[config.mk]
export PLATFORM = ihp-sg13g2
export DESIGN_NAME = input_vc_buffer_flat
export DESIGN_NICKNAME = d
export VERILOG_FILES = /design/src/rtl/noc_pkg.sv /design/src/rtl/input_vc_buffer_if.sv /design/src/rtl/input_vc_buffer_flit_fifo.sv /design/src/rtl/input_vc_buffer.sv /design/src/flat_wrapper.sv
export SDC_FILE = /design/constraint.sdc
export NUM_CORES = 1
export LEC_CHECK = 0
export BUFFER_PORTS_ARGS = -buffer_cell sg13g2_buf_2
export CAP_MARGIN = 20
export CORE_ASPECT_RATIO = 1.25
export CORE_UTILIZATION = 29
export CTS_BUF_LIST = sg13g2_buf_8
export CTS_CLUSTER_DIAMETER = 30
export DETAILED_ROUTE_END_ITERATION = 7
export HOLD_SLACK_MARGIN = 0.05
export MAX_ROUTING_LAYER = Metal4
export PLACE_DENSITY = 0.5
export SYNTH_ARGS = -nofsm -noshare
export SYNTH_HDL_FRONTEND = slang
export SYNTH_SLANG_ARGS = --single-unit
[constraint.sdc]
create_clock -name clk -period 3.8 [get_ports clk]
set_input_delay 0.38 -clock clk [delete_from_list [all_inputs] [get_ports clk]]
set_output_delay 0.38 -clock clk [all_outputs]
set_load 0.05 [all_outputs]
[src/rtl/noc_pkg.sv]
// Shared NoC definitions: flit field layout, flit type codes, port codes and VC state.
package noc_pkg;

  localparam int unsigned DEST_Y_MSB  = 63;
  localparam int unsigned DEST_Y_LSB  = 56;
  localparam int unsigned DEST_X_MSB  = 55;
  localparam int unsigned DEST_X_LSB  = 48;
  localparam int unsigned TYPE_MSB    = 47;
  localparam int unsigned TYPE_LSB    = 45;
  localparam int unsigned PID_MSB     = 44;
  localparam int unsigned PID_LSB     = 40;
  localparam int unsigned PAYLOAD_MSB = 39;
  localparam int unsigned PAYLOAD_LSB = 0;

  typedef logic [2:0] flit_type_t;

  localparam flit_type_t FLIT_HEAD = 3'b000;
  localparam flit_type_t FLIT_BODY = 3'b001;
  localparam flit_type_t FLIT_TAIL = 3'b010;

  localparam logic [1:0] NORTH = 2'b00;
  localparam logic [1:0] EAST  = 2'b01;
  localparam logic [1:0] SOUTH = 2'b10;
  localparam logic [1:0] WEST  = 2'b11;

  typedef enum logic {
    IDLE,
    ACTIVE
  } vc_state_e;

endpackage

[src/rtl/input_vc_buffer_if.sv]
// Link-side, route-computation-side and allocator-side signals of one input VC buffer.
interface input_vc_buffer_if #(
  parameter int unsigned FLIT_W = 64,
  parameter int unsigned VC_W   = 1
);
  logic              in_valid;
  logic [VC_W-1:0]   in_vc;
  logic [FLIT_W-1:0] in_flit;
  logic              credit_valid;
  logic [VC_W-1:0]   credit_vc;
  logic              out_valid;
  logic [FLIT_W-1:0] out_flit;
  logic [VC_W-1:0]   out_vc;
  logic              out_is_head;
  logic [3:0]        route_in;
  logic [3:0]        out_route;
  logic              out_ready;
  logic              err;

  modport master (
    output in_valid, in_vc, in_flit, route_in, out_ready,
    input  credit_valid, credit_vc, out_valid, out_flit, out_vc, out_is_head, out_route, err
  );

  modport slave (
    input  in_valid, in_vc, in_flit, route_in, out_ready,
    output credit_valid, credit_vc, out_valid, out_flit, out_vc, out_is_head, out_route, err
  );
endinterface

[src/rtl/input_vc_buffer_flit_fifo.sv]
// Synchronous flit FIFO; a push into a full FIFO is only taken when a pop happens the same cycle.
module flit_fifo #(
  parameter int unsigned WIDTH = 64,
  parameter int unsigned DEPTH = 4
) (
  input  logic                     clk,
  input  logic                     rst_n,
  input  logic                     push,
  input  logic                     pop,
  input  logic [WIDTH-1:0]         din,
  output logic [WIDTH-1:0]         dout,
  output logic                     empty,
  output logic                     full,
  output logic [$clog2(DEPTH):0]   count
);
  localparam int unsigned PTR_W = $clog2(DEPTH);
  localparam int unsigned CNT_W = PTR_W + 1;

  logic [PTR_W-1:0] rd_ptr_q, wr_ptr_q;
  logic [CNT_W-1:0] count_q;
  logic [WIDTH-1:0] mem_q [DEPTH];
  logic             wr_en, rd_en;

  assign empty = (count_q == '0);
  assign full  = (count_q == CNT_W'(DEPTH));
  assign wr_en = push && (!full || pop);
  assign rd_en = pop && !empty;
  assign count = count_q;
  assign dout  = mem_q[rd_ptr_q];

  always_ff @(posedge clk or negedge rst_n) begin
    if (!rst_n) begin
      rd_ptr_q <= '0;
      wr_ptr_q <= '0;
      count_q  <= '0;
    end else begin
      if (wr_en) wr_ptr_q <= wr_ptr_q + 1'b1;
      if (rd_en) rd_ptr_q <= rd_ptr_q + 1'b1;
      case ({wr_en, rd_en})
        2'b10:   count_q <= count_q + 1'b1;
        2'b01:   count_q <= count_q - 1'b1;
        default: count_q <= count_q;
      endcase
    end
  end

  always_ff @(posedge clk) begin
    if (wr_en) mem_q[wr_ptr_q] <= din;
  end

endmodule

[src/rtl/input_vc_buffer.sv]
// Per-input-port VC buffer: per-VC FIFOs, round-robin head-of-line selection, per-packet route
// latching, credit return and sticky protocol error detection.
module input_vc_buffer
  import noc_pkg::*;
#(
  parameter int unsigned FLIT_W = 64,
  parameter int unsigned NUM_VC = 2,
  parameter int unsigned DEPTH  = 4
) (
  input logic              clk,
  input logic              rst_n,
  input_vc_buffer_if.slave bus
);
  localparam int unsigned VC_W  = (NUM_VC > 1) ? $clog2(NUM_VC) : 1;
  localparam int unsigned CNT_W = $clog2(DEPTH) + 1;

  logic [NUM_VC-1:0] empty, full, push, pop, nonempty;
  logic [FLIT_W-1:0] dout [NUM_VC];
  logic [CNT_W-1:0]  count [NUM_VC];

  vc_state_e         state_q [NUM_VC];
  vc_state_e         state_d [NUM_VC];
  logic [3:0]        route_q [NUM_VC];
  logic [3:0]        route_d [NUM_VC];
  logic [VC_W-1:0]   rr_q, rr_d, sel, idx, hold_vc_q, credit_vc_q;
  logic              hold_q, found, deq, err_q, err_d, credit_valid_q;
  logic [FLIT_W-1:0] head_flit;
  flit_type_t        head_type;

  for (genvar v = 0; v < NUM_VC; v++) begin : g_vc
    assign push[v]     = bus.in_valid && (bus.in_vc == VC_W'(v));
    assign pop[v]      = deq && (sel == VC_W'(v));
    assign nonempty[v] = (count[v] != '0);

    flit_fifo #(
      .WIDTH(FLIT_W),
      .DEPTH(DEPTH)
    ) u_fifo (
      .clk  (clk),
      .rst_n(rst_n),
      .push (push[v]),
      .pop  (pop[v]),
      .din  (bus.in_flit),
      .dout (dout[v]),
      .empty(empty[v]),
      .full (full[v]),
      .count(count[v])
    );
  end

  // A stalled flit keeps its VC even if a higher-priority VC fills up meanwhile.
  always_comb begin
    sel   = rr_q;
    idx   = rr_q;
    found = 1'b0;
    if (hold_q) begin
      sel = hold_vc_q;
    end else begin
      for (int i = 0; i < NUM_VC; i++) begin
        idx = VC_W'((32'(rr_q) + 32'(i)) % NUM_VC);
        if (!found && !empty[idx]) begin
          sel   = idx;
          found = 1'b1;
        end
      end
    end
  end

  assign bus.out_valid   = |nonempty;
  assign deq             = bus.out_valid && bus.out_ready;
  assign head_flit       = dout[sel];
  assign head_type       = head_flit[TYPE_MSB:TYPE_LSB];
  assign bus.out_flit    = bus.out_valid ? head_flit : '0;
  assign bus.out_vc      = bus.out_valid ? sel : '0;
  assign bus.out_is_head = bus.out_valid && (head_type == FLIT_HEAD);
  assign bus.out_route   = !bus.out_valid ? 4'b0000 :
                           bus.out_is_head ? bus.route_in : route_q[sel];
  assign bus.credit_valid = credit_valid_q;
  assign bus.credit_vc    = credit_vc_q;
  assign bus.err          = err_q;

  always_comb begin
    state_d = state_q;
    route_d = route_q;
    err_d   = err_q;
    rr_d    = rr_q;
    for (int v = 0; v < NUM_VC; v++) begin
      if (push[v] && full[v] && !pop[v]) err_d = 1'b1;
    end
    if (deq) begin
      rr_d = VC_W'((32'(sel) + 32'd1) % NUM_VC);
      case (head_type)
        FLIT_HEAD: begin
          if (state_q[sel] == IDLE) begin
            state_d[sel] = ACTIVE;
            route_d[sel] = bus.route_in;
          end else begin
            err_d = 1'b1;
          end
        end
        FLIT_BODY: if (state_q[sel] != ACTIVE) err_d = 1'b1;
        FLIT_TAIL: begin
          if (state_q[sel] == ACTIVE) state_d[sel] = IDLE;
          else err_d = 1'b1;
        end
        default:   err_d = 1'b1;
      endcase
    end
  end

  always_ff @(posedge clk or negedge rst_n) begin
    if (!rst_n) begin
      for (int v = 0; v < NUM_VC; v++) begin
        state_q[v] <= IDLE;
        route_q[v] <= 4'b0000;
      end
      rr_q           <= '0;
      hold_q         <= 1'b0;
      hold_vc_q      <= '0;
      err_q          <= 1'b0;
      credit_valid_q <= 1'b0;
      credit_vc_q    <= '0;
    end else begin
      state_q        <= state_d;
      route_q        <= route_d;
      rr_q           <= rr_d;
      hold_q         <= bus.out_valid && !bus.out_ready;
      hold_vc_q      <= sel;
      err_q          <= err_d;
      credit_valid_q <= deq;
      credit_vc_q    <= sel;
    end
  end

endmodule

[src/flat_wrapper.sv]
// flat-port wrapper written by rule: the top's interface ports become plain ports
module input_vc_buffer_flat import noc_pkg::*;
#(
  parameter int unsigned FLIT_W = 64,
  parameter int unsigned NUM_VC = 2,
  parameter int unsigned DEPTH  = 4
)
  (clk, rst_n, bus_in_valid, bus_in_vc, bus_in_flit, bus_route_in, bus_out_ready, bus_credit_valid, bus_credit_vc, bus_out_valid, bus_out_flit, bus_out_vc, bus_out_is_head, bus_out_route, bus_err);
  input_vc_buffer_if #(.FLIT_W(FLIT_W), .VC_W(1)) bus_i ();
  input logic clk;
  input logic rst_n;
  input wire logic [$bits(bus_i.in_valid)-1:0] bus_in_valid;
  input wire logic [$bits(bus_i.in_vc)-1:0] bus_in_vc;
  input wire logic [$bits(bus_i.in_flit)-1:0] bus_in_flit;
  input wire logic [$bits(bus_i.route_in)-1:0] bus_route_in;
  input wire logic [$bits(bus_i.out_ready)-1:0] bus_out_ready;
  output wire logic [$bits(bus_i.credit_valid)-1:0] bus_credit_valid;
  output wire logic [$bits(bus_i.credit_vc)-1:0] bus_credit_vc;
  output wire logic [$bits(bus_i.out_valid)-1:0] bus_out_valid;
  output wire logic [$bits(bus_i.out_flit)-1:0] bus_out_flit;
  output wire logic [$bits(bus_i.out_vc)-1:0] bus_out_vc;
  output wire logic [$bits(bus_i.out_is_head)-1:0] bus_out_is_head;
  output wire logic [$bits(bus_i.out_route)-1:0] bus_out_route;
  output wire logic [$bits(bus_i.err)-1:0] bus_err;
  assign bus_i.in_valid = bus_in_valid;
  assign bus_i.in_vc = bus_in_vc;
  assign bus_i.in_flit = bus_in_flit;
  assign bus_i.route_in = bus_route_in;
  assign bus_i.out_ready = bus_out_ready;
  assign bus_credit_valid = bus_i.credit_valid;
  assign bus_credit_vc = bus_i.credit_vc;
  assign bus_out_valid = bus_i.out_valid;
  assign bus_out_flit = bus_i.out_flit;
  assign bus_out_vc = bus_i.out_vc;
  assign bus_out_is_head = bus_i.out_is_head;
  assign bus_out_route = bus_i.out_route;
  assign bus_err = bus_i.err;
  input_vc_buffer #(.FLIT_W(FLIT_W), .NUM_VC(NUM_VC), .DEPTH(DEPTH)) u_core (.clk(clk), .rst_n(rst_n), .bus(bus_i));
endmodule
# After elaboration in Yosys (flattened, before gate mapping)
# Memories as Yosys holds them, arrays and structs flattened.
# Cells that the tools add are included.
[totals]
reg_bits = 29
ramBits = 512
output_inout_bits = 74
elab_cells = 129
n_memories = 2
[mem_list]
columns = ["name", "depth", "width", "rd", "rd_ports_with_merged_regs", "write_ports", "line_no", "text"]
rows = [
  ["u_core.g_vc[0].u_fifo.mem_q", 4, 64, 1, 0, 1, "input_vc_buffer_flit_fifo.sv:21", "logic [WIDTH-1:0] mem_q [DEPTH];"],
  ["u_core.g_vc[1].u_fifo.mem_q", 4, 64, 1, 0, 1, "input_vc_buffer_flit_fifo.sv:21", ""],
]
[op_classes]
n_addsub = 10
magnitude_cmp = 4
n_eq_ne = 10
muxes = 41
bitwise_logic = 7
reduce_logical = 40
[ops]
columns = ["cell", "n"]
rows = [
  ["64-bit 2-to-1 mux", 4],
  ["4-bit 2-to-1 mux", 6],
  ["1-bit 2-to-1 mux", 22],
  ["1-bit logical AND", 17],
  ["3-bit one-hot mux with 2 select lines", 2],
  ["1-bit zero test", 9],
  ["3-bit zero test", 3],
  ["2-bit by 1-bit adder with 2-bit output (second input constant)", 4],
  ["8-bit bitwise mux", 1],
  ["3-bit by 1-bit adder with 3-bit output (second input constant)", 2],
  ["3-bit == test (second input constant)", 2],
  ["2-bit nonzero test", 3],
  ["3-bit nonzero test", 2],
  ["3-bit by 1-bit subtractor with 3-bit output (second input constant)", 2],
  ["4-bit demux with 1-bit select", 1],
  ["2-bit by 1-bit == test with 1-bit output (second input constant)", 2],
  ["2-bit == test (second input constant)", 2],
  ["1-bit by 2-bit less-than comparator with 1-bit output (second input constant)", 2],
  ["2-bit 2-to-1 mux", 2],
  ["2-bit one-hot mux with 2 select lines", 1],
  ["4-bit AND reduction", 1],
  ["2-bit OR reduction", 2],
  ["3-bit by 1-bit == test with 1-bit output (second input constant)", 1],
  ["3-bit by 2-bit == test with 1-bit output (second input constant)", 1],
  ["other kinds (14)", 18],
]

# Longest topological paths before layout
# Gate-level depths: netlist of run 1.
[logic_depth]
word_depth = 18
ltp_mapped = 12

# Cells and area by module
# Synthesis of run 1 repeated with hierarchy kept, for this count alone.
[hier_totals]
hier_cells = 1652
hier_area_um2 = 46903.9
[by_module_without_submodules]
columns = ["module", "n_inst", "cells_per_inst", "area_each_um2", "seq_area_each_um2"]
rows = [
  ["flit_fifo (u_core.g_vc[1].u_fifo)", 1, 672, 21830.8, 12884.1],
  ["flit_fifo (u_core.g_vc[0].u_fifo)", 1, 671, 21770.9, 12884.1],
  ["input_vc_buffer", 1, 309, 3302.1, 734.8],
]

# Worst setup path before layout of run 1
# No wires, ideal clock.
[synth_path]
path_kind = "flip-flop to output port"
from = "register u_core.g_vc[1].u_fifo.count_q[0]"
to = "output port bus_out_route[0]"
arrival_ns = 1.466
slack_ns = 1.954
path_stages_with_launch = 13
n_path_buf = 5
cell_sequence = "dfrbpq_1 -> buf_8 -> or4_1 -> buf_4 -> a21o_1 -> nand2_2 -> buf_8 -> inv_4 -> buf_16 -> a22oi_1 -> buf_2 -> nand2_1 -> a21oi_1"
[synth_via]
elab_chain_len = 17
elab_cells_between_ends = 25
[synth_rtl]
columns = ["element", "line_no", "text"]
rows = [
  ["from (decl)", "input_vc_buffer_flit_fifo.sv:20", "logic [CNT_W-1:0] count_q;"],
  ["from (signal assigned)", "input_vc_buffer_flit_fifo.sv:40", "2'b10: count_q <= count_q + 1'b1;"],
  ["from (signal assigned)", "input_vc_buffer_flit_fifo.sv:41", "2'b01: count_q <= count_q - 1'b1;"],
  ["from (signal assigned)", "input_vc_buffer_flit_fifo.sv:42", "default: count_q <= count_q;"],
  ["3-bit zero test", "input_vc_buffer_flit_fifo.sv:24", "assign empty = (count_q == '0);"],
  ["1-bit 2-to-1 mux (not written as such) (2 in a row)", "input_vc_buffer.sv:61", "if (!found && !empty[idx]) begin"],
  ["1-bit 2-to-1 mux", "input_vc_buffer.sv:61", ""],
  ["1-bit 2-to-1 mux", "input_vc_buffer.sv:56", "if (hold_q) begin"],
  ["1-bit zero test", "input_vc_buffer.sv:61", ""],
  ["1-bit logical AND", "input_vc_buffer.sv:61", ""],
  ["1-bit 2-to-1 mux", "input_vc_buffer.sv:61", ""],
  ["1-bit 2-to-1 mux", "input_vc_buffer.sv:56", ""],
  ["1-bit NOT with 2-bit output (not written as such)", "input_vc_buffer.sv:71, input_vc_buffer.sv:77", ""],
  ["64-bit 2-to-1 mux (not written as such) (3 in a row)", "input_vc_buffer.sv:71", "assign head_flit = dout[sel];"],
  ["3-bit zero test", "input_vc_buffer.sv:75", "assign bus.out_is_head = bus.out_valid && (head_type == FLIT_HEAD);"],
  ["1-bit logical AND", "input_vc_buffer.sv:75", ""],
  ["4-bit 2-to-1 mux", "input_vc_buffer.sv:77", "bus.out_is_head ? bus.route_in : route_q[sel];"],
  ["4-bit 2-to-1 mux *", "input_vc_buffer.sv:76", "assign bus.out_route = !bus.out_valid ? 4'b0000 :"],
  ["to (decl)", "flat_wrapper.sv:23", "output wire logic [$bits(bus_i.out_route)-1:0] bus_out_route;"],
]
# Every way passes the cells marked *; elsewhere a longest branch is shown, timed or not. The select of a mux whose other input is x is not followed.

# Worst setup path after layout of run 1
[layout_path]
from = "register u_core.g_vc[1].u_fifo.rd_ptr_q[0]"
to = "output port bus_out_flit[16]"
[layout_via]
elab_chain_len = 5
[layout_rtl]
columns = ["element", "line_no", "text"]
rows = [
  ["from (decl)", "input_vc_buffer_flit_fifo.sv:19", "logic [PTR_W-1:0] rd_ptr_q, wr_ptr_q;"],
  ["from (signal assigned)", "input_vc_buffer_flit_fifo.sv:38", "if (rd_en) rd_ptr_q <= rd_ptr_q + 1'b1;"],
  ["memory read 4 x 64 bit", "n/a", ""],
  ["64-bit 2-to-1 mux (not written as such) (3 in a row)", "input_vc_buffer.sv:71", ""],
  ["64-bit 2-to-1 mux", "input_vc_buffer.sv:73", "assign bus.out_flit = bus.out_valid ? head_flit : '0;"],
  ["to (decl)", "flat_wrapper.sv:20", "output wire logic [$bits(bus_i.out_flit)-1:0] bus_out_flit;"],
]
# Every way passes these cells. The select of a mux whose other input is x is not followed.

==> impl_metrics.csv, run 1 <==
group,metric,value,unit
grt,grt_first_pass_wirelength,138000,um
clock_network,cts_post_setup_buffers_inserted,0,
worst_setup_path,critPathMaxFanout,8,
clock_network,cts.clk_slew.worst_paths,0.03,ns
floorplanning,io_pins,147,
timing,post-route-period-util,79.9,%
cells_and_area,seqCellArea,26500,um^2
hold_path,hp-class,"in -> reg",
cells_and_area,utilization,35.0,%
route,drc,0,
route,wl_per_cell,34.9,um
floorplanning,die_y,485,um
grt,grt_pass1_vias,17200,
placed_design,place_hpwl,68300,um
route,top_layer,"Metal4",
power_and_ir_drop,combPwrFrac,32.0,%
power_and_ir_drop,internal-power,20.3,mW
route,wirelength,93300,um
yosys,syn-cell-area,47000,um^2
yosys,yosys-top-cells-area,"dfrbpq_1 (56%), mux2_1 (20%), mux4_1 (10%)",
route,drt_iter0_markers,559,
placed_design,place_area,50200,um^2
route,metal4_length,889,um
worst_setup_path,crit_path_top_delay_cell,"buf_1",
worst_setup_path,crit_path_start_kind,"flip-flop",
yosys,ys_types,39,
timing,fin_ws,0.765,ns
clock_network,post_cts_resized,0,
power_and_ir_drop,max-vdd-ir-drop,0.0117,V
worst_setup_path,end_kind,"output port",
worst_setup_path,cp_common_cell,"buf_1",
timing,setup_viol,0,
grt,grt_usage,8.70,%
grt,antenna_found_initial,1,
timing,tns,0,ns
clock_network,cts-root-buf,"buf_8",
clock_network,holdBufCountCts,0,
yosys,synth_top_area_share,56.4,%
power_and_ir_drop,cellPowerDensity,503,nW/um^2
yosys,synthMostInstantiatedCell,"dfrbpq_1",
timing,tightest_slew,0.571,ns
timing,slew_violations,0,
clock_network,cts_htree_levels,5,
clock_network,clock-sinks,541,
cells_and_area,stdcell_area,56100,um^2
outcome,status,"complete, but fails checks",
timing,rsz0062_at_grt,"no",
route,first_pass_iters,4,
yosys,yosysSeqAreaShare,56.4,%
worst_setup_path,startpoint,"u_core.g_vc[1].u_fifo.rd_ptr_q[0]",
cells_and_area,layout-area-overhead-vs-synth,19.4,%
power_and_ir_drop,clkPwrFrac,23.5,%
timing,drv_fanout,1,
timing,period_minus_slack,3.04,ns
worst_setup_path,timing.rr.start,"u_core.g_vc[1].u_fifo.count[0]",
worst_setup_path,endpoint,"bus_out_flit[16]",
grt,grt_max_degree,17,
yosys,ys_ff_latch,541,
floorplanning,n_tap_cell,0,
power_and_ir_drop,power,28.2,mW
placed_design,dp_cells,2356,
outcome,violations,"max-fanout violations",
route,vias_per_cell,5.67,
yosys,yosys.area.top_type,"dfrbpq_1",
cells_and_area,layout.cells.non_filler,2677,
worst_setup_path,r2r_slack,1.31,ns
floorplanning,num_rows,118,
floorplanning,die_x,395,um
placed_design,port_buffers,146,
job,drv_cap,0,
floorplanning,dieArea,192000,um^2
timing,slew_headroom,77.2,%
floorplanning,initial_utilization,29.3,%
worst_setup_path,cp_cell_sequence,"buf_1, buf_1, buf_1, buf_1, mux4_1, nand2_1, a21oi_1, buf_2",
route,via_count,15200,
worst_setup_path,critPathRequiredTime,3.42,ns
power_and_ir_drop,p_seq_share,44.5,%
timing,fin_skew,0.0184,ns
placed_design,place_ws,1.15,ns
floorplanning,fp.coreArea,160000,um^2
power_and_ir_drop,p_sw_share,28.0,%
yosys,synth_flop_cell,"dfrbpq_1",
clock_network,tritoncts,"done",
worst_setup_path,worstRegToRegCells,9,
yosys,yosys-top-cells-count,"dfrbpq_1 (541), mux2_1 (527), nand2_1 (144)",
placed_design,place_congestion,0.579,
clock_network,numCtsBuffers,209,
route,final_antenna_net_count,0,
grt,overflow,0,
yosys,avgSynthCellArea,27.0,um^2
clock_network,clkLatencyLatePin,0.45,ns
timing,hold-worst-slack,0.150,ns
worst_setup_path,worst_ep_arrival_time,2.66,ns
cells_and_area,drive_gt1_share,16.5,%
worst_setup_path,rr_endpoint,"u_core.g_vc[0].u_fifo.mem_q[1][22]",
power_and_ir_drop,power_leakage,6890,nW
yosys,synth_cells,1744,
cells_and_area,multi_input_area,17300,um^2
timing,timing.fmax,329,MHz
yosys,synth_warnings,1,
route,metal3_wirelength,39900,um
route,drt-metal2-wl,52600,um
worst_setup_path,critPathMaxStageDelay,0.36,ns
power_and_ir_drop,power.switching,7.91,mW
timing,hold_viol_final,0,
cells_and_area,finalNetCount,2640,
clock_network,cts_buffer_depth,4,
worst_setup_path,worstSetupPathType,"reg -> out",
cells_and_area,fill_cells,9984,
cells in the final DEF, fill, tap and decap left out, types with 4 or more instances in the layout:
| cell type | count |
|---|---|
| nand2b_1 | 6 |
| inv_4 | 4 |
| tiehi | 512 |
| or2_1 | 5 |
| and2_1 | 4 |
| inv_2 | 36 |
| buf_8 | 228 |
| buf_1 | 148 |
| inv_1 | 64 |
| o21ai_1 | 14 |
| buf_2 | 160 |
| mux2_1 | 527 |
| a21oi_1 | 80 |
| dfrbpq_1 | 541 |
| nor3_1 | 5 |
| nor2_1 | 13 |
| mux4_1 | 128 |
| xnor2_1 | 10 |
| or4_1 | 4 |
| nand2_1 | 144 |
| nand3_1 | 9 |
worst min-delay path by stage:
stage                                 startpoint                                 to  slack, ns  depth (start not counted)
2_1_floorplan                        u_core.rr_q                        u_core.rr_q       0.29                          2
3_3_place_gp   u_core.g_vc[1].u_fifo.wr_ptr_q[0]  u_core.g_vc[1].u_fifo.wr_ptr_q[0]       0.30                          1
3_5_place_dp                      u_core.bus.err                     u_core.bus.err       0.30                          2
4_1_cts                          bus_route_in[1]                  u_core.route_q[5]       0.08                          2
5_1_grt                          bus_route_in[1]                  u_core.route_q[5]       0.07                          2
6_report                         bus_route_in[1]                  u_core.route_q[5]       0.15                          2
worst max-delay path: cells and delay by family, from the launching register on:
kind	cells	cell delay [ns]
buffers and inverters	5	1.57
flip-flops	1	0.32
multiplexers	1	0.16
AO/OA/AOI/OAI	1	0.10
AND/OR/NAND/NOR	1	0.06
cells by family (layout without fill, tap and decap cells):
logic type	Yosys count	count (layout)	share of synthesized area (%)
buffers and inverters	220	641	6.76
muxes	655	655	30.7
DFF	541	541	56.4
AOI/OAI and AO/OA	105	105	2.13
and+or+nand+nor	209	209	3.63
xor gates and xnor gates	13	13	0.401
other	1	513	0.0154
routing by layer:
layer   vias to the layer above  GRT usage [%]
Metal5                        -              -
Metal2                     6961           15.8
Metal1                     8089              -
Metal3                      126           10.0
Metal4                        0              0
registers in the layout, summed over array words and instances (netlist names), 2 cells and up:
register	cells
u_core.g_vc.u_fifo.mem_q	512
u_core.g_vc.u_fifo.rd_ptr_q	4
u_core.route_q	8
u_core.g_vc.u_fifo.wr_ptr_q	4
u_core.state_q	2
u_core.g_vc.u_fifo.count	6
power by group through the flow:
stage	logic, mW	clock network (mW)	registers, mW
5_1_grt	9.82	7.01	12.8
4_1_cts	9.27	6.70	12.6
2_1_floorplan	7.26	0	12.2
3_5_place_dp	9.21	0	12.7
6_report	9.03	6.64	12.6
3_3_place_gp	9.19	0	12.6
area by class of cell:
| class | count | area share (%) |
|---|---|---|
| flip-flops and latches | 541 | 47.2 |
| multi-input cells | 982 | 30.9 |
| clock buffers | 228 | 9.58 |
| tie cells | 512 | 6.62 |
| repair buffers | 309 | 4.53 |
| clock inverters | 92 | 1.04 |
| inverters | 12 | 0.126 |
| diodes | 1 | 0.00970 |
No activity file was read; power rests on OpenSTA's default activity.
==> run 2, diff against run 1 <==
==> constraint.sdc (replaced) <==
create_clock -name clk -period 3 [get_ports clk]
set_input_delay 0.3 -clock clk [delete_from_list [all_inputs] [get_ports clk]]
set_output_delay 0.3 -clock clk [all_outputs]
set_load 0.05 [all_outputs]
==> impl_metrics.csv, run 2 (synthesis results as in run 1) <==
group,metric,value,unit
outcome,status,"complete, but fails checks",
outcome,violations,"max-fanout violations",
timing,period_minus_slack,2.69,ns
route,wl_per_cell,34.8,um
cells_and_area,final_cell_mix,"dfrbpq_1 (541), mux2_1 (527), tiehi (512)",
grt,grt_max_degree,17,
timing,slew_headroom,72.6,%
cells_and_area,fill_cells,9955,
worst_setup_path,cp_num_buf_inv,5,
route,drt-metal2-wl,53200,um
clock_network,numCtsBuffers,210,
worst_setup_path,worstRegToRegCells,9,
floorplanning,num_rows,118,
worst_setup_path,critPathMaxStageDelay,0.25,ns
route,wirelength,94800,um
grt,grt_first_pass_wirelength,139000,um
worst_setup_path,crit_path_start_kind,"flip-flop",
hold_path,min_delay_path_depth,2,
route,first_pass_iters,4,
clock_network,cts.clk_slew.worst_paths,0.03,ns
placed_design,port_buffers,146,
floorplanning,n_tap_cell,0,
worst_setup_path,worst-path-stages,10,
grt,antenna_found_initial,0,
clock_network,cts_htree_levels,5,
timing,tns,0,ns
timing,slew_violations,0,
route,vias_per_cell,5.62,
clock_network,cts-root-buf,"buf_8",
route,drc,0,
grt,grt_usage,8.78,%
timing,rsz0062_at_grt,"no",
worst_setup_path,worst_ep_arrival_time,2.39,ns
worst_setup_path,path_delay_family,"buffers and inverters",
floorplanning,die_y,485,um
timing,hold_viol_final,0,
route,metal4_length,990,um
cells_and_area,finalNetCount,2692,
placed_design,place_ws,0.627,ns
timing,fin_skew,0.0112,ns
worst_setup_path,r2r_slack,0.65,ns
cells_and_area,diodes,0,
hold_path,hp-class,"in -> reg",
floorplanning,dieArea,192000,um^2
clock_network,clkLatencyLatePin,0.44,ns
worst_setup_path,cp_common_cell,"buf_1",
job,drv_cap,0,
cells_and_area,final_common_cell,"dfrbpq_1",
cells_and_area,max_flop_register,"u_core.g_vc.u_fifo.mem_q",
worst_setup_path,critPathMaxFanout,8,
power_and_ir_drop,cellPowerDensity,631,nW/um^2
clock_network,tritoncts,"done",
placed_design,place_hpwl,69300,um
worst_setup_path,crit_path_top_delay_cell,"or4_1",
timing,setup_viol,0,
grt,grt_pass1_vias,17200,
route,final_antenna_net_count,0,
power_and_ir_drop,max-vdd-ir-drop,0.0136,V
timing,drv_fanout,1,
power_and_ir_drop,power_leakage,6840,nW
placed_design,place_congestion,0.577,
worst_setup_path,cp_cell_sequence,"or4_1, a21o_1, nand2_2, buf_1, buf_1, buf_1, buf_1, nand2_1, a21oi_1, buf_2",
timing,fin_ws,0.309,ns
route,drt_iter0_markers,535,
cells_and_area,drive_gt1_share,16.7,%
grt,overflow,0,
timing,post-route-period-util,89.7,%
route,via_count,15300,
worst_setup_path,worstSetupPathType,"reg -> out",
timing,timing.fmax,372,MHz
clock_network,cts_post_setup_buffers_inserted,0,
timing,tightest_slew,0.686,ns
route,metal3_wirelength,40700,um
floorplanning,fp.coreArea,160000,um^2
clock_network,cts_buffer_depth,4,
worst_setup_path,critPathRequiredTime,2.70,ns
clock_network,clock-sinks,541,
floorplanning,die_x,395,um
floorplanning,io_pins,147,
worst_setup_path,end_kind,"output port",
cells_and_area,layout-area-overhead-vs-synth,21.0,%
route,top_layer,"Metal4",
cells_and_area,largest_reg_flops,512,
floorplanning,initial_utilization,29.3,%
==> run 2: where the power goes <==
group	total, mW	internal, mW	switching, mW
logic	11.6	5.52	6.08
clock network	8.40	5.68	2.72
registers	15.9	14.6	1.28
total	35.9	25.8	10.1
==> run 2: worst register-to-register path, delay by kind of cell (launching register included) <==
family	cells	stage delay (ns)
compound gates	3	0.52
buf+inv	3	0.66
flops	1	0.22
mux	1	0.20
simple gates	2	0.61
==> run 2: cell type report <==
| cell class | count | area [um^2] | share of cell area (%) |
|---|---|---|---|
| Multi-Input combinational cell | 982 | 17300 | 30.5 |
| Clock inverter | 93 | 586 | 1.03 |
| Clock buffer | 228 | 5380 | 9.45 |
| Tie cell | 512 | 3720 | 6.53 |
| Inverter | 12 | 70.8 | 0.124 |
| Timing Repair Buffer | 360 | 3330 | 5.85 |
| Sequential cell | 541 | 26500 | 46.6 |
==> run 2: layer usage <==
metal	vias up	track usage [%]
Metal5	-	-
Metal4	0	0.0409
Metal3	95	10.1
Metal2	7051	15.9
Metal1	8195	-
==> run 2: through the flow <==
stage	power, mW	instances	util, %	area, um^2	hold slack [ns]
2_1_floorplan	24.7	2255	-	50700	0.287
3_3_place_gp	27.7	2370	31.4	50400	0.300
3_5_place_dp	27.8	2370	31.4	50400	0.309
4_1_cts	36.3	2706	35.3	56600	0.0506
5_1_grt	37.7	2728	35.5	56900	0.0516
6_report	35.9	2728	35.5	56900	0.119
==> run 2: what timing repair did <==
item                                   4_1_cts  5_1_grt
endpoints found under the hold margin       50       56
setup endpoints to repair                    0        2
gates resized for setup                      0        1
hold buffers                                15       22
==> run 2: path summary, 6_finish.rpt <==
| path | start | to |
|---|---|---|
| max | u_core.g_vc[1].u_fifo.count[2] | bus_out_flit[17] |
| min | bus_in_flit[46] | u_core.g_vc[1].u_fifo.mem_q[2][46] |
| max reg2reg | u_core.g_vc[0].u_fifo.count[2] | u_core.g_vc[0].u_fifo.mem_q[3][44] |
| min in group asynchronous | rst_n | u_core.route_q[4] |
| max in group asynchronous | rst_n | u_core.g_vc[1].u_fifo.rd_ptr_q[1] |
| min reg2reg | u_core.g_vc[0].u_fifo.mem_q[3][14] | u_core.g_vc[0].u_fifo.mem_q[3][14] |
==> run 3, diff against run 2 <==
--- a/config.mk
+++ b/config.mk
@@ -8,13 +8,13 @@
 export BUFFER_PORTS_ARGS = -buffer_cell sg13g2_buf_2
 export CAP_MARGIN = 20
 export CORE_ASPECT_RATIO = 1.25
-export CORE_UTILIZATION = 29
+export CORE_UTILIZATION = 55
 export CTS_BUF_LIST = sg13g2_buf_8
 export CTS_CLUSTER_DIAMETER = 30
 export DETAILED_ROUTE_END_ITERATION = 7
 export HOLD_SLACK_MARGIN = 0.05
 export MAX_ROUTING_LAYER = Metal4
-export PLACE_DENSITY = 0.5
+export PLACE_DENSITY = 0.81
 export SYNTH_ARGS = -nofsm -noshare
 export SYNTH_HDL_FRONTEND = slang
 export SYNTH_SLANG_ARGS = --single-unit
==> constraint.sdc (replaced) <==
create_clock -name clk -period 3.2 [get_ports clk]
set_input_delay 0.32 -clock clk [delete_from_list [all_inputs] [get_ports clk]]
set_output_delay 0.32 -clock clk [all_outputs]
set_load 0.05 [all_outputs]
==> impl_metrics.csv, run 3 (synthesis results as in run 1) <==
group,metric,value,unit
outcome,status,"complete, but fails checks",
outcome,violations,"max-fanout violations",
clock_network,cts-root-buf,"buf_8",
cells_and_area,final_common_cell,"dfrbpq_1",
worst_setup_path,critPathMaxStageDelay,0.49,ns
grt,grt_first_pass_wirelength,127000,um
cells_and_area,largest_reg_flops,512,
worst_setup_path,cp_common_cell,"buf_1",
hold_path,hp-class,"in -> reg",
worst_setup_path,critPathRequiredTime,2.88,ns
clock_network,numCtsBuffers,171,
grt,overflow,0,
power_and_ir_drop,p_sw_share,28.0,%
power_and_ir_drop,p_seq_share,46.3,%
worst_setup_path,cp_cell_sequence,"buf_1, or4_1, nor2_1, buf_1, buf_1, a21oi_1, buf_2",
clock_network,post_cts_resized,0,
worst_setup_path,r2r_slack,0.83,ns
route,drc,0,
cells_and_area,max_flop_register,"u_core.g_vc.u_fifo.mem_q",
timing,post-route-period-util,85.2,%
floorplanning,n_tap_cell,0,
clock_network,cts_htree_levels,5,
timing,slew_violations,0,
clock_network,holdBufCountCts,0,
hold_path,worstHoldStart,"bus_route_in[0]",
cells_and_area,drive_gt1_share,15.2,%
worst_setup_path,endpoint,"bus_out_flit[27]",
timing,tns,0,ns
clock_network,tritoncts,"done",
timing,period_minus_slack,2.73,ns
power_and_ir_drop,power_leakage,2280,nW
clock_network,cts_post_setup_buffers_inserted,0,
timing,hold_viol_final,0,
grt,grt_pass1_vias,17000,
timing,slew_headroom,75.1,%
route,via_count,15400,
power_and_ir_drop,combPwrFrac,32.7,%
cells_and_area,finalNetCount,2616,
timing,tightest_slew,0.623,ns
route,vias_per_cell,5.87,
placed_design,place_congestion,0.620,
worst_setup_path,worstRegToRegCells,9,
floorplanning,initial_utilization,55.4,%
cells_and_area,layout-area-overhead-vs-synth,17.5,%
placed_design,port_buffers,146,
timing,setup_viol,0,
clock_network,cts.clk_slew.worst_paths,0.03,ns
worst_setup_path,crit_path_top_delay_cell,"nor2_1",
worst_setup_path,end_kind,"output port",
power_and_ir_drop,clkPwrFrac,21.1,%
grt,antenna_found_initial,0,
power_and_ir_drop,max-vdd-ir-drop,0.00943,V
route,wl_per_cell,31.5,um
power_and_ir_drop,power.switching,9.07,mW
worst_setup_path,timing.rr.start,"u_core.g_vc[1].u_fifo.count[0]",
clock_network,cts_buffer_depth,4,
route,drt_iter0_markers,682,
power_and_ir_drop,internal-power,23.3,mW
timing,timing.fmax,367,MHz
timing,drv_fanout,1,
floorplanning,num_rows,86,
worst_setup_path,startpoint,"u_core.g_vc[1].u_fifo.count[0]",
timing,fin_ws,0.473,ns
cells_and_area,final_cell_mix,"dfrbpq_1 (541), mux2_1 (527), tiehi (512)",
placed_design,place_hpwl,61700,um
power_and_ir_drop,cellPowerDensity,586,nW/um^2
worst_setup_path,worstSetupPathType,"reg -> out",
floorplanning,io_pins,147,
cells_and_area,diodes,0,
grt,grt_max_degree,17,
worst_setup_path,critPathMaxFanout,8,
worst_setup_path,rr_endpoint,"u_core.g_vc[0].u_fifo.mem_q[2][41]",
floorplanning,die_y,362,um
timing,fin_skew,0.0122,ns
power_and_ir_drop,power,32.4,mW
floorplanning,fp.coreArea,84900,um^2
route,first_pass_iters,5,
floorplanning,die_x,297,um
floorplanning,dieArea,107000,um^2
grt,grt_usage,13.9,%
route,final_antenna_net_count,0,
worst_setup_path,worst_ep_arrival_time,2.41,ns
clock_network,clkLatencyLatePin,0.41,ns
worst_setup_path,crit_path_start_kind,"flip-flop",
placed_design,place_ws,0.832,ns
clock_network,clock-sinks,541,
timing,rsz0062_at_grt,"no",
job,drv_cap,0,
route,wirelength,82700,um
## run 3: layer usage
metal   track usage [%]  wire (um)
Metal2             26.1      46600
Metal3             14.9      34300
Metal4            0.274       1850
Metal5                -          0
## run 3: worst max-delay path, delay by kind of cell, from the launching register on
kind                   cells  cell delay (ns)
AOI/OAI and AO/OA          1             0.14
buffers and inverters      4             0.95
DFF                        1             0.17
and+or+nand+nor            2             0.74
## run 3: power by group through the flow
stage	combinational (mW)	clock [mW]	sequential (mW)
after floorplan	8.62	0	14.5
after global placement	10.5	0	14.9
after detailed placement	10.6	0	15.1
after CTS	10.7	6.82	15.0
after global routing	11.3	7.14	15.2
final	10.6	6.81	15.0
## run 3: worst min path at each step
stage | depth (start not counted) | to | slack [ns]
3_5_place_dp | 1 | u_core.g_vc[1].u_fifo.wr_ptr_q[0] | 0.30
3_3_place_gp | 1 | u_core.g_vc[1].u_fifo.wr_ptr_q[0] | 0.30
6_report | 2 | u_core.route_q[4] | 0.12
2_1_floorplan | 2 | u_core.rr_q | 0.29
5_1_grt | 2 | u_core.route_q[4] | 0.06
4_1_cts | 2 | u_core.route_q[4] | 0.08
## run 3: metrics by stage
step	util, %	cell area, um^2	hold slack [ns]	instances
global route	65.1	55200	0.0568	2628
finish	65.1	55200	0.121	2628
global placement	59.2	50300	0.298	2370
CTS	65.1	55200	0.0754	2628
floorplan	-	50700	0.287	2255
detailed placement	59.2	50300	0.302	2370
## run 3: area by class of cell
class / count / area [um^2]
Timing Repair Buffer: 323 / 2630
Tie cell: 512 / 3720
Fill cell: 3768 / 29600
Multi-Input combinational cell: 982 / 17300
Sequential cell: 541 / 26500
Clock buffer: 191 / 4510
Inverter: 12 / 70.8
Clock inverter: 67 / 488
